**src/rtl/product_accumulator.sv**
```systemverilog
// product_accumulator
//   Sums a block of LEN unsigned products from an upstream multiplier and
//   presents the block sum with a valid/ready handshake.
//
//   Parameters
//     N      product width (upstream multiplier output width)
//     ACC_W  accumulator / sum width, ACC_W > N
//     LEN    products per block, 2..256
//
//   Ports
//     clk        single clock, rising edge
//     rst        synchronous, active-high reset
//     start      one-cycle pulse opening a new block (restarts an open block)
//     p_valid    P carries a valid product this cycle
//     P          unsigned product, zero-extended into the accumulator
//     sum_ready  downstream accepts sum_out
//     sum_out    registered block sum (wraps modulo 2^ACC_W)
//     sum_valid  sum_out holds a completed block
//     busy       registered, high while a block is open or its sum is pending
//     overflow   sticky: some addition in the block carried out of ACC_W bits
//     drop       sticky: a product arrived while the sum was waiting
module product_accumulator #(
    parameter int N     = 16,
    parameter int ACC_W = 24,
    parameter int LEN   = 4
) (
    input  logic             clk,
    input  logic             rst,
    input  logic             start,
    input  logic             p_valid,
    input  logic [N-1:0]     P,
    input  logic             sum_ready,
    output logic [ACC_W-1:0] sum_out,
    output logic             sum_valid,
    output logic             busy,
    output logic             overflow,
    output logic             drop
);

    localparam int CNT_W = (LEN > 1) ? $clog2(LEN) : 1;
    localparam logic [CNT_W-1:0] LAST = CNT_W'(LEN - 1);

    typedef enum logic [1:0] {
        IDLE  = 2'd0,
        ACCUM = 2'd1,
        HOLD  = 2'd2
    } state_t;

    state_t           state;
    logic [ACC_W-1:0] acc;
    logic [CNT_W-1:0] cnt;

    // One extra bit so the carry out of the ACC_W-bit add is visible.
    logic [ACC_W:0]   add;
    assign add = {1'b0, acc} + (ACC_W + 1)'(P);

    always_ff @(posedge clk) begin
        if (rst) begin
            state     <= IDLE;
            acc       <= '0;
            cnt       <= '0;
            sum_out   <= '0;
            sum_valid <= 1'b0;
            busy      <= 1'b0;
            overflow  <= 1'b0;
            drop      <= 1'b0;
        end else begin
            case (state)
                IDLE: begin
                    // Products outside a block are ignored.
                    if (start) begin
                        state    <= ACCUM;
                        busy     <= 1'b1;
                        acc      <= '0;
                        cnt      <= '0;
                        overflow <= 1'b0;
                        drop     <= 1'b0;
                    end
                end

                ACCUM: begin
                    if (start) begin
                        // Restart wins; a product in the same cycle is discarded.
                        acc      <= '0;
                        cnt      <= '0;
                        overflow <= 1'b0;
                        drop     <= 1'b0;
                    end else if (p_valid) begin
                        overflow <= overflow | add[ACC_W];
                        if (cnt == LAST) begin
                            sum_out   <= add[ACC_W-1:0];
                            sum_valid <= 1'b1;
                            state     <= HOLD;
                        end else begin
                            acc <= add[ACC_W-1:0];
                            cnt <= cnt + 1'b1;
                        end
                    end
                end

                HOLD: begin
                    if (p_valid)
                        drop <= 1'b1;
                    if (sum_ready) begin
                        sum_valid <= 1'b0;
                        if (start) begin
                            // Back-to-back block: accumulate from the next cycle.
                            state    <= ACCUM;
                            acc      <= '0;
                            cnt      <= '0;
                            overflow <= 1'b0;
                            drop     <= 1'b0;
                        end else begin
                            state <= IDLE;
                            busy  <= 1'b0;
                        end
                    end
                    // start without sum_ready is ignored: the pending sum stays.
                end

                default: begin
                    state <= IDLE;
                    busy  <= 1'b0;
                end
            endcase
        end
    end

endmodule

```
**config.mk**
```make
export PLATFORM = ihp-sg13g2
export DESIGN_NAME = product_accumulator
export DESIGN_NICKNAME = d
export VERILOG_FILES = /design/src/rtl/product_accumulator.sv
export SDC_FILE = /design/constraint.sdc
export NUM_CORES = 1
export LEC_CHECK = 0
export BUFFER_PORTS_ARGS = -buffer_cell sg13g2_buf_2
export CORE_MARGIN = 18
export CORE_UTILIZATION = 60
export CTS_CLUSTER_SIZE = 8
export DETAILED_ROUTE_END_ITERATION = 7
export GPL_ROUTABILITY_DRIVEN = 0
export PLACE_DENSITY = 0.83
export SLEW_MARGIN = 10
export SYNTH_ARGS = -nofsm -noshare
export SYNTH_HDL_FRONTEND = slang
export SYNTH_SLANG_ARGS = --single-unit
```
**constraint.sdc**
```tcl
create_clock -name clk -period 2.1 [get_ports clk]
set_input_delay 0.105 -clock clk [delete_from_list [all_inputs] [get_ports clk]]
set_output_delay 0.105 -clock clk [all_outputs]
set_load 0.05 [all_outputs]
```
After elaboration in Yosys (flattened, before gate mapping)
Cells that the tools add are included.

operators by class
  bitwise gates (word level) = 3
  multiplexer cells = 38
  add/sub/neg operators = 2
  reduce and logical (&&, ||, !) cells = 12
  equal/unequal tests = 12

operators by type and width
  operator             number
  $mux 24              5
  $pmux 24 s3          1
  $add 24x16->25       1
  $mux 2               10
  $mux 1               16
  $ne 2x2->1 const B   6
  $pmux 2 s3           2
  $reduce_and 4->1     3
  $reduce_and 5->1     2
  $ne 3x3->1 const B   2
  $pmux 1 s3           2
  $eq 2x2->1 const B   2
  $pmux 1 s2           2
  $reduce_bool 2->1    2
  $reduce_and 3->1     1
  $reduce_bool 3->1    1
  $add 2x1->2 const B  1
  $eq 2x1->1 const B   1
  $logic_not 2->1      1
  $ne 2x1->1 const B   1
  $not 1->1            2
  $reduce_and 2->1     1
  $reduce_or 2->1      1
  $or 1x1->1           1

storage, ports and cells
  logic and storage cells = 75
  input bits = 21
  output and inout port bits = 28
  bits in registers = 56

Logic depth before layout (Yosys ltp)
Gate-level depths: netlist (run 1).

  depth in word-level cells = 5
  mapped depth = 13
  depth with buffers taken out = 9

Least setup slack after synthesis (run 1)
No wires, ideal clock.

  kind = register to register
  start = register acc[6]
  end = register acc[21]
  stages on the path, launching flop included = 12
  path slack = 0.415 ns
  period minus slack after synthesis = 1.685 ns
  arrival = 1.559 ns
  data required time = 1.974 ns
  cell sequence = dfrbpq_1 -> xor2_1 -> nand4_1 -> nor3_2 -> a221oi_1 -> buf_4 -> o21ai_1 -> nand3_1 -> buf_4 -> a221oi_1 -> mux2_2 -> a21oi_1

between the ends
  word-level cells in the longest chain between the ends = 5

RTL lines
  element                 RTL line  text
  from (decl)             50        logic [ACC_W-1:0] acc;
  from (signal assigned)  95        acc <= add[ACC_W-1:0];
  $add 24x16->25          55        assign add = {1'b0, acc} + (ACC_W + 1)'(P);
  $mux 24                 90        if (cnt == LAST) begin
  $mux 24                 88        end else if (p_valid) begin
  $mux 24                 82        if (start) begin
  $pmux 24 s3             68        case (state)

Every way passes these cells. The select of a mux whose other input is x is not followed.
A chain may end at the register's enable or synchronous reset.

Worst setup path after layout (run 1)
Same ends and word-level chain as after synthesis.

==> results.txt, run 1 <==
----------------------------------------------------
[Power and ir drop]
  Power density cells ... 263 mW/mm^2
  Tot Pwr ... 2.04 mW
  Sequential power share ... 0.718
  Reported leakage power ... 253 nW
  Switching part of the total ... 0.176
  Part of the power in the clock network ... 0.187
  Sw power ... 0.360 mW
  Comb power frac ... 0.095
  Internal power summed over all cells ... 1.68 mW
  Worst supply voltage drop on vdd ... 4.07 mV

[STA]
  Final max-slew violation count ... 0
  Final WS setup ... 0.191 ns
  Unrepaired setup endpoints after global routing ... false
  Tightest slew margin relative to the limit ... 0.854
  Worst-margin pin slew ... 0.365 ns
  Maximum achievable frequency ... 524 MHz
  Number of max-fanout violations in the final report ... 0
  Final Critical Period ... 1.91 ns
  Period utilization ... 0.909
  Setup_tns ... 0 ns
  Hold Vio Cnt, Final ... 0
  Final setup vio count ... 0
  Clock Skew ... 0.00674 ns

[Min path]
  Hold WC Path Type ... in -> reg

[Route]
  Number of nets with antenna violations after routing ... 0
  DR iter-0 viols ... 264
  Detailed Routing Iterations Pass 1 ... 5
  Drt wl/cell ... 21.6 um
  Wirelength, routed ... 12.8 mm
  Via Count ... 3576
  Post-route DRC violation count ... 0
  Routed via count divided by cell count ... 6.05

[Clocking]
  Number of gates resized after cts ... 0
  H-tree levels ... 3
  Number of clock buffers inserted by TritonCTS ... 9
  Clk buf depth ... 2
  Total number of clock tree sinks ... 56
  TritonCTS clock tree ... built
  CTS clock-pin slew for the worst setup and hold paths ... 0.05 ns
  Clock insertion delay at the later pin of the skew report ... 0.24 ns
  CTS Root Buffer Type ... sg13g2_buf_4

[Synthesis]
  Most used flip-flop cell after synthesis ... sg13g2_dfrbpq_1
  Count of unique library cells instantiated by Yosys ... 37
  Mean Syn Cell Area ... 14.5 sq um
  Area fraction of the dominant cell type after synthesis ... 0.392
  Yosys synthesis warning count ... 1
  Synth area leaders ... sg13g2_dfrbpq_1 39%, sg13g2_a21oi_1 5.8%, sg13g2_nand2_1 5.1%
  Mapped Cells ... 484
  Library cell occupying the most area in the post-synthesis netlist ... sg13g2_dfrbpq_1
  FF+latch count, synth ... 56
  Post-synthesis instance area ... 0.00700 sq mm
  Share of synthesized area occupied by flip-flops and latches ... 0.392

[Setup path]
  Path type of the worst setup path ... reg -> reg
  Launching element of the worst setup path ... acc[6]
  Arrival time worst endpoint ... 2.02 ns
  Max stage delay on crit path ... 0.24 ns
  Crit-path slowest cell ... sg13g2_dfrbpq_1
  Minimum setup slack among reg-to-reg paths ... 0.19 ns
  Endpoint of the most critical register-to-register path ... acc[21]
  Startpoint type of the worst setup path ... flop
  Worst Reg2Reg Path Length in Cells ... 10
  Critical register-to-register path startpoint ... acc[6]
  Maximum fanout along the worst path ... 7
  Critical Path RT ... 2.21 ns
  Worst setup path endpoint ... acc[21]
  Worst setup EP type ... flop
  Worst-path cell chain ... xor2_1, nand4_1, nor3_2, a221oi_1, a21oi_1, nor3_2, a221oi_1, buf_1, mux2_2, a21oi_1

[Finish]
  Multi-input logic area ... 0.00368 sq mm
  Sequential standard cell area ... 0.00274 sq mm
  Final antenna diode count ... 0
  Post-synthesis to final-layout area growth ... 10.8%
  Layout net count ... 614
  # fillers ... 597
  Most used cells in the layout excluding fill and tap cells ... 56 x sg13g2_dfrbpq_1, 56 x sg13g2_tiehi, 51 x sg13g2_buf_2
  Layout cell share with drive strength beyond 1 ... 0.122

[Place]
  Setup slack at placement ... 0.215 ns
  Dpl hpwl ... 10.1 mm
  Number of input and output port buffers inserted ... 48

[Global route]
  Metal3 Use GR ... 0.124
  Total global routing overflow ... 0
  GRT busiest layer ... Metal2
  First-pass GRT wire length ... 21.3 mm
  Metal2 demand-to-capacity share in global routing ... 0.233
  Via count of the first global-routing pass ... 3605
  Routing usage on Metal4 ... 0
  Initial antenna violation count ... 0
  Total routing resource utilization after global routing ... 0.0856
  Largest net degree at the start of global routing ... 9

[Die]
  Die Span X ... 144 um
  Core region area ... 0.0114 sq mm
  Count of boundary I/O pins ... 49
  Die Outline Area ... 0.0207 sq mm
  Count of standard-cell rows ... 28
  Initial Utilization ... 0.615
  DIE HEIGHT ... 144 um
  Number of tap cells inserted ... 0

[Run status]
  Result of the run ... finished, final reports clean

[Flow run]
  Max Cap Viol ... 0

----------------------------------------------------
## sequential cells by signal, summed over array words and instances, names as in the netlist
name,cells
acc,24
overflow,1
sum_out,24
busy,1
sum_valid,1
cnt,2
state,2
drop,1
## worst min path at each step
stage / start / depth (start not counted) / slack [ns] / to
final: p_valid / 3 / 0.1 / drop
after global routing: p_valid / 3 / 0.08 / drop
after CTS: p_valid / 3 / 0.09 / drop
after detailed placement: overflow / 2 / 0.29 / overflow
after global placement: overflow / 2 / 0.28 / overflow
after floorplan: p_valid / 2 / 0.24 / drop
## stage by stage
| stage | cell area (sq um) | util | std cells | hold WS (ns) |
|---|---|---|---|---|
| 2_1_floorplan | 7400 | - | 539 | 0.243 |
| 3_3_place_gp | 7620 | 0.669 | 581 | 0.279 |
| 3_5_place_dp | 7620 | 0.669 | 581 | 0.286 |
| 4_1_cts | 7750 | 0.681 | 590 | 0.0862 |
| 5_1_grt | 7760 | 0.682 | 591 | 0.0835 |
| 6_report | 7760 | 0.682 | 591 | 0.0988 |
## per-layer routing
metal	part of all wire	up-vias	wire (um)
Metal2	0.55	1618	6990
Metal3	0.42	89	5370
Metal4	0.032	2	406
Metal5	0.00031	-	4
Metal1	-	1867	-
## kinds of logic (layout without fill, tap and decap cells)
family                    after synthesis  count (layout)  share of synthesized area
xor gates and xnor gates               30              30                     0.0622
AOI/OAI and AO/OA                     113             113                      0.161
muxes                                   7               7                     0.0184
buffers and inverters                  57             109                     0.0814
and+or+nand+nor                       220             220                      0.284
other                                   1              56                    0.00104
DFF                                    56              56                      0.392
## repair_timing
| action | in CTS | in global routing |
|---|---|---|
| hold endpoints to repair | 0 | 0 |
| setup endpoints to repair | 0 | 1 |
| setup buffers | 0 | 1 |
| hold buffers | 0 | 0 |
## area by class of cell
cell class              count  area share
clock buffers               9      0.0168
flip-flops and latches     56       0.354
tie cells                  56      0.0524
multi-input cells         370       0.474
inverters                  14      0.0103
repair buffers             86      0.0924
## synthesized netlist by cell type, types with 10 or more instances
| master | instances |
|---|---|
| sg13g2_o21ai_1 | 36 |
| sg13g2_a21o_1 | 12 |
| sg13g2_a22oi_1 | 13 |
| sg13g2_xor2_1 | 14 |
| sg13g2_nand3_1 | 25 |
| sg13g2_buf_1 | 25 |
| sg13g2_nor2_1 | 45 |
| sg13g2_a21oi_1 | 45 |
| sg13g2_xnor2_1 | 16 |
| sg13g2_inv_1 | 12 |
| sg13g2_and2_1 | 12 |
| sg13g2_nand2_1 | 49 |
| sg13g2_nor3_1 | 24 |
| sg13g2_nor2b_1 | 10 |
| sg13g2_dfrbpq_1 | 56 |
## critical path: cells and delay by family, from the launching register on
kind	cells	cell delay [ns]
AOI/OAI and AO/OA	4	0.56
xor gates and xnor gates	1	0.19
buffers and inverters	1	0.18
DFF	1	0.24
muxes	1	0.20
and+or+nand+nor	3	0.42
## power groups by stage
stage / sequential, mW / combinational (mW) / clock [mW]
floorplan: 1.48 / 0.144 / 0
global placement: 1.49 / 0.183 / 0
detailed placement: 1.49 / 0.189 / 0
CTS: 1.46 / 0.190 / 0.399
global route: 1.46 / 0.217 / 0.437
finish: 1.46 / 0.194 / 0.383
Power figures use the tool's default switching activity.
==> run 2, diff against run 1 <==
CORE_UTILIZATION = 61   (was 60)
CTS_BUF_LIST = sg13g2_buf_4 sg13g2_buf_8   (was unset)
PLACE_DENSITY = 0.84   (was 0.83)
==> run 2 against run 1 <==
Compared with the run above:
- combinational power about the same
- critical endpoint is now sum_out[23]
- highest routed layer unchanged
- die area decreased by 1.2%
- worst setup slack improved by 0.034 ns
- first-iteration DRC count increased by 9.5%
- sequential share of layout area decreased by 0.12 points
- total power increased by 0.29%
- sequential power about the same
- maximum frequency increased by 1.8%
==> results.txt, run 2 (same netlist as run 1, synthesis figures left out) <==
----------------------------------------------------
[STA]
  Smallest hold slack ... 0.101 ns (+0.00270 ns)
  Worst-margin pin slew ... 0.475 ns (+0.110 ns)
  Final Critical Period ... 1.87 ns (-0.0337 ns)
  Unrepaired setup endpoints after global routing ... false
  Maximum achievable frequency ... 533 MHz (+1.8%)
  Clock Skew ... 0.0102 ns (+0.00350 ns)
  Tightest slew margin relative to the limit ... 0.811 (-0.0437)
  Final max-slew violation count ... 0 (unchanged)
  Final setup vio count ... 0 (unchanged)
  Hold Vio Cnt, Final ... 0 (unchanged)
  Period utilization ... 0.893 (-0.0161)
  Number of max-fanout violations in the final report ... 0 (unchanged)
  Setup_tns ... 0 ns (unchanged)

[Global route]
  GRT busiest layer ... Metal2
  Routing usage on Metal4 ... 0.00115 (+0.00115)
  Via count of the first global-routing pass ... 3623 (+0.50%)
  Total global routing overflow ... 0 (unchanged)
  First-pass GRT wire length ... 21.3 mm (+0.34%)
  Largest net degree at the start of global routing ... 9 (unchanged)
  Metal3 Use GR ... 0.133 (+0.00940)
  Initial antenna violation count ... 0 (unchanged)
  Total routing resource utilization after global routing ... 0.0916 (+0.00595)
  Metal2 demand-to-capacity share in global routing ... 0.245 (+0.0127)

[Die]
  Number of tap cells inserted ... 0 (unchanged)
  Count of boundary I/O pins ... 49 (unchanged)
  Die Span X ... 143 um (-0.62%)
  DIE HEIGHT ... 143 um (-0.62%)
  Core region area ... 0.0113 sq mm (-0.89%)
  Die Outline Area ... 0.0205 sq mm (-1.2%)
  Count of standard-cell rows ... 28 (unchanged)
  Initial Utilization ... 0.621 (+0.00554)

[Clocking]
  CTS Root Buffer Type ... sg13g2_buf_4
  H-tree levels ... 3 (unchanged)
  Number of hold buffers added after cts ... 0 (unchanged)
  CTS clock-pin slew for the worst setup and hold paths ... 0.05 ns (about the same)
  Clock insertion delay at the later pin of the skew report ... 0.24 ns (about the same)
  Number of clock buffers inserted by TritonCTS ... 9 (unchanged)
  Clk buf depth ... 2 (unchanged)
  TritonCTS clock tree ... built
  Total number of clock tree sinks ... 56 (unchanged)

[Finish]
  Post-synthesis to final-layout area growth ... 11.2%
  Layout net count ... 616 (+0.33%)
  Layout cell share with drive strength beyond 1 ... 0.128 (+0.00633)
  Final antenna diode count ... 0 (unchanged)
  Final design utilization ... 0.690 (+0.00855)
  Top flop regs ... acc: 24 flops, sum_out: 24 flops
  Most used cells in the layout excluding fill and tap cells ... 56 x sg13g2_dfrbpq_1, 56 x sg13g2_tiehi, 54 x sg13g2_buf_2

[Route]
  Drt wl/cell ... 21.9 um (+1.4%)
  Post-route DRC violation count ... 0 (unchanged)
  Routed via count divided by cell count ... 6.01 (-0.62%)
  Wirelength, routed ... 13.0 mm (+1.7%)
  Via Count ... 3566 (-0.28%)
  DR iter-0 viols ... 289 (+9.5%)
  Number of nets with antenna violations after routing ... 0 (unchanged)
  Detailed Routing Iterations Pass 1 ... 4 (-1)

[Power and ir drop]
  Worst supply voltage drop on vdd ... 3.72 mV (-8.6%)
  Reported leakage power ... 242 nW (-4.3%)
  Tot Pwr ... 2.05 mW (+0.29%)
  Power density cells ... 263 mW/mm^2 (about the same)

[Setup path]
  Maximum fanout along the worst path ... 8 (+1)
  Worst setup EP type ... flop
  Critical register-to-register path startpoint ... acc[0]
  Arrival time worst endpoint ... 1.98 ns (-0.04 ns)
  Endpoint of the most critical register-to-register path ... sum_out[23]
  Path type of the worst setup path ... reg -> reg
  Launching element of the worst setup path ... acc[0]
  Worst setup path endpoint ... sum_out[23]
  Minimum setup slack among reg-to-reg paths ... 0.23 ns (+0.03 ns)
  Critical Path RT ... 2.21 ns (about the same)
  Worst Reg2Reg Path Length in Cells ... 11 (+1)
  Startpoint type of the worst setup path ... flop

[Place]
  Number of input and output port buffers inserted ... 48 (unchanged)
  Dpl hpwl ... 10.2 mm (+1.4%)

[Flow run]
  Max Cap Viol ... 0 (unchanged)

[Run status]
  Result of the run ... finished, final reports clean

[Min path]
  Hold WC Path Type ... in -> reg

----------------------------------------------------
==> run 2: worst min-delay path by stage <==
stage	end	slack, ns	depth (start not counted)	from
CTS	state[1]	0.09	3	sum_ready
global route	state[1]	0.07	3	sum_ready
floorplan	drop	0.24	2	p_valid
finish	drop	0.10	3	p_valid
global placement	overflow	0.28	2	overflow
detailed placement	sum_out[14]	0.28	2	sum_out[14]
==> run 2: metrics by stage <==
step / cell area (sq um) / cells / setup WS [ns]
global placement: 7640 / 583 / 0.308
CTS: 7770 / 592 / 0.195
global route: 7780 / 593 / 0.00639
floorplan: 7400 / 539 / 0.415
detailed placement: 7640 / 583 / 0.219
finish: 7780 / 593 / 0.225
==> run 2: final cells by class <==
class / count / area, sq um
multi-input combinational: 370 / 3680
fill: 607 / 3490
inverter: 14 / 79.8
timing repair buffer: 88 / 744
tie: 56 / 406
clock buffer: 9 / 131
sequential: 56 / 2740
==> run 2: routing by layer <==
metal	part of all wire	wire length [um]
Metal2	0.53	6910
Metal3	0.42	5440
Metal4	0.044	576
Metal5	0.0049	64
==> run 2: power breakdown <==
part / switching (mW) / total (mW) / internal, mW
clock: 0.229 / 0.388 / 0.159
sequential: 0.0111 / 1.46 / 1.45
combinational: 0.125 / 0.195 / 0.0700
==> run 2: worst max-delay path, cell delays in order (launching register included) <==
cell,delay [ns]
sg13g2_dfrbpq_1,0.24
sg13g2_a22oi_1,0.15
sg13g2_o21ai_1,0.13
sg13g2_and4_2,0.22
sg13g2_a221oi_1,0.13
sg13g2_a21oi_1,0.14
sg13g2_nor3_2,0.07
sg13g2_a221oi_1,0.20
sg13g2_buf_2,0.17
sg13g2_buf_1,0.12
sg13g2_nand3b_1,0.08
sg13g2_nand3_1,0.08
==> run 2: what timing repair did <==
action,4_1_cts,5_1_grt
setup buffers,0,1
resized for setup,0,1
setup endpoints to repair,0,4
==> run 3, diff against run 2 <==
ABC_AREA = 1   (was unset)
CORE_UTILIZATION = 59   (was 61)
==> run 3 against run 2 <==
Compared with the run above:
- cell area decreased by 13%
- sequential share of layout area increased by 5.2 points
- register-to-register slack got worse by 0.08 ns
- clock power decreased by 3%
- core utilization increased by 4.4 points
- combinational power decreased by 32%
- die area decreased by 12%
- worst hold slack got worse by 0.073 ns
- wire length decreased by 21%
- via count decreased by 20%
- critical path type unchanged
- highest routed layer is now Metal4
==> results.txt, run 3 <==
----------------------------------------------------
[Synthesis]
  Post-synthesis instance area ... 0.00573 sq mm (-18%)
  Yosys synthesis warning count ... 1 (unchanged)
  Mean Syn Cell Area ... 13.9 sq um (-4.1%)
  FF+latch count, synth ... 56 (unchanged)
  Xor and xnor fraction of the mapped netlist area ... 0.0482 (-0.0141)
  Synth area leaders ... sg13g2_dfrbpq_1 48%, sg13g2_nand2_1 11%, sg13g2_a21oi_1 9.7%
  Share of synthesized area occupied by flip-flops and latches ... 0.479 (+0.0872)
  Top-count cell post-synth ... sg13g2_nand2_1
  Share of synthesized area spent on multiplexers ... 0 (-0.0184)
  Mapped Cells ... 413 (-15%)
  Count of unique library cells instantiated by Yosys ... 25 (-32%)
  Most used flip-flop cell after synthesis ... sg13g2_dfrbpq_1
  Simple-Gate Fraction of Synth Area ... 0.248 (-0.0352)
  Synthesized-area fraction occupied by ao, oa, aoi and oai cells ... 0.156 (-0.00585)
  Most instantiated cells after synthesis ... 83 x sg13g2_nand2_1, 61 x sg13g2_a21oi_1, 56 x sg13g2_dfrbpq_1
  Library cell occupying the most area in the post-synthesis netlist ... sg13g2_dfrbpq_1
  Area fraction of the dominant cell type after synthesis ... 0.479 (+0.0872)
  Largest family of logic cells by synthesized area ... simple AND/OR/NAND/NOR gates

[Setup path]
  Path type of the worst setup path ... reg -> reg
  Launching element of the worst setup path ... acc[0]
  Critical Path RT ... 2.20 ns (about the same)
  Worst-path cell chain ... nand2_2, o21ai_1, nand2_1, nand2_2, nand2_2, nand2_2, nand3_1, nand2_2, nand2_2, nand2_2, nand2_2, nand2_2, nand2_2, nand2_2, nand3_1, nand3_1, nand3_1, nor2b_2, nand2_2, nand2_2, nand3_1, a21oi_1
  Most prevalent standard cell on the critical path ... sg13g2_nand2_2
  Arrival time worst endpoint ... 2.06 ns (+0.08 ns)
  Max stage delay on crit path ... 0.21 ns (-0.03 ns)
  Critical register-to-register path startpoint ... acc[0]
  Buf+Inv Stages, Crit Path ... 0 (-2)
  Largest delay share family, worst path ... simple AND/OR/NAND/NOR gates
  Startpoint type of the worst setup path ... flop
  Worst setup EP type ... flop
  Maximum fanout along the worst path ... 4 (-4)
  Crit-path slowest cell ... sg13g2_dfrbpq_2

[Clocking]
  CTS Root Buffer Type ... sg13g2_buf_4
  CTS clock-pin slew for the worst setup and hold paths ... 0.05 ns (about the same)
  Total number of clock tree sinks ... 56 (unchanged)
  TritonCTS clock tree ... built
  Number of clock buffers inserted by TritonCTS ... 9 (unchanged)
  Clock insertion delay at the later pin of the skew report ... 0.23 ns (about the same)
  H-tree levels ... 3 (unchanged)
  Clk buf depth ... 2 (unchanged)

[Die]
  Count of boundary I/O pins ... 49 (unchanged)
  Die Span X ... 135 um (-6.0%)
  Count of standard-cell rows ... 25 (-11%)
  Number of tap cells inserted ... 0 (unchanged)
  Core region area ... 0.00925 sq mm (-18%)
  DIE HEIGHT ... 135 um (-6.0%)
  Initial Utilization ... 0.619 (-0.00183)
  Die Outline Area ... 0.0181 sq mm (-12%)

[Route]
  Length of routed Metal3 wiring ... 4.05 mm (-26%)
  Total Metal4 wirelength after detailed routing ... 240 um (-58%)
  Wl on Metal2 ... 5.99 mm (-13%)
  Wirelength, routed ... 10.3 mm (-21%)
  DR iter-0 viols ... 169 (-42%)
  Detailed Routing Iterations Pass 1 ... 4 (unchanged)
  Number of nets with antenna violations after routing ... 0 (unchanged)
  Via Count ... 2856 (-20%)
  Post-route DRC violation count ... 0 (unchanged)
  Routed via count divided by cell count ... 5.30 (-12%)
  Drt wl/cell ... 19.1 um (-13%)

[STA]
  Number of max-fanout violations in the final report ... 0 (unchanged)
  Final WS setup ... 0.144 ns (-0.0815 ns)
  Final Critical Period ... 1.96 ns (+0.0815 ns)
  Maximum achievable frequency ... 511 MHz (-4.2%)
  Final max-slew violation count ... 0 (unchanged)
  Worst-margin pin slew ... 0.287 ns (-0.187 ns)
  Hold Vio Cnt, Final ... 0 (unchanged)
  Clock Skew ... 0.00449 ns (-0.00575 ns)
  Tightest slew margin relative to the limit ... 0.885 (+0.0748)
  Period utilization ... 0.932 (+0.0388)
  Setup_tns ... 0 ns (unchanged)
  Final setup vio count ... 0 (unchanged)
  Smallest hold slack ... 0.0284 ns (-0.0731 ns)

[Place]
  Post-place instance area ... 0.00661 sq mm (-14%)
  Number of input and output port buffers inserted ... 48 (unchanged)
  Setup slack at placement ... 0.154 ns (-0.0651 ns)
  Dpl hpwl ... 8.26 mm (-19%)

[Global route]
  Largest net degree at the start of global routing ... 9 (unchanged)
  Via count of the first global-routing pass ... 2835 (-22%)
  First-pass GRT wire length ... 16.6 mm (-22%)
  Total global routing overflow ... 0 (unchanged)
  Total routing resource utilization after global routing ... 0.0800 (-0.0116)
  Initial antenna violation count ... 0 (unchanged)

[Finish]
  Final antenna diode count ... 0 (unchanged)
  Final design utilization ... 0.734 (+0.0440)
  Post-synthesis to final-layout area growth ... 18.6%
  Most common cell after layout, fill and taps aside ... sg13g2_nand2_1
  Most used cells in the layout excluding fill and tap cells ... 83 x sg13g2_nand2_1, 61 x sg13g2_a21oi_1, 56 x sg13g2_tiehi
  Final design area excluding fillers ... 0.00679 sq mm (-13%)
  Layout cell share with drive strength beyond 1 ... 0.148 (+0.0203)
  Top flop regs ... acc: 24 flops, sum_out: 24 flops
  Layout net count ... 562 (-8.8%)

[Power and ir drop]
  Power density cells ... 289 mW/mm^2 (+9.9%)
  Reported leakage power ... 182 nW (-25%)
  Worst supply voltage drop on vdd ... 4.41 mV (+19%)

[Flow run]
  Max Cap Viol ... 0 (unchanged)

[Min path]
  Launch instance of the worst min-delay path ... rst
  Hold WC Path Type ... in -> reg

[Run status]
  Result of the run ... finished, final reports clean

----------------------------------------------------
## run 3: report_power, final
group	internal, mW	total, mW	switching [mW]
logic	0.0450	0.133	0.0878
clock network	0.158	0.377	0.218
registers	1.45	1.45	0.00530
total	1.65	1.96	0.312
## run 3: kinds of logic (layout without fill, tap and decap cells)
group,Yosys count,after routing
simple gates,174,174
buf+inv,65,136
other cells,1,56
xor+xnor,19,19
flops,56,56
compound gates,98,98
## run 3: cell type report
type                    count  area (sq um)
flip-flops and latches     56          2750
multi-input cells         291          2590
fillers                   447          2460
repair buffers             77           648
tie cells                  56           406
inverters                  50           274
clock buffers               9           131
## run 3: through the flow
| step | total power [mW] | instances |
|---|---|---|
| detailed placement | 1.60 | 523 |
| global placement | 1.60 | 523 |
| finish | 1.96 | 539 |
| floorplan | 1.56 | 468 |
| CTS | 1.97 | 532 |
| global route | 2.02 | 539 |
## run 3: final timing paths
path | slack, ns | cells after the start | end
worst max-delay path | 0.14 | 22 | acc[22]
worst min-delay path | 0.03 | 2 | sum_valid
worst min register to register | 0.30 | 2 | cnt[1]
worst max register to register | 0.14 | 22 | acc[22]
## run 3: routing by layer
metal   global-route usage  vias to the layer above  part of all wire
Metal5                   0                        -                 0
Metal4             0.00157                        0             0.023
Metal3               0.113                       51              0.39
Metal2               0.219                     1248              0.58
Metal1                   -                     1557                 -
## run 3: what timing repair did
action,in CTS,in global routing
setup buffers,0,7
endpoints found under the setup margin,0,8
resized for setup,0,1
hold buffers,0,0
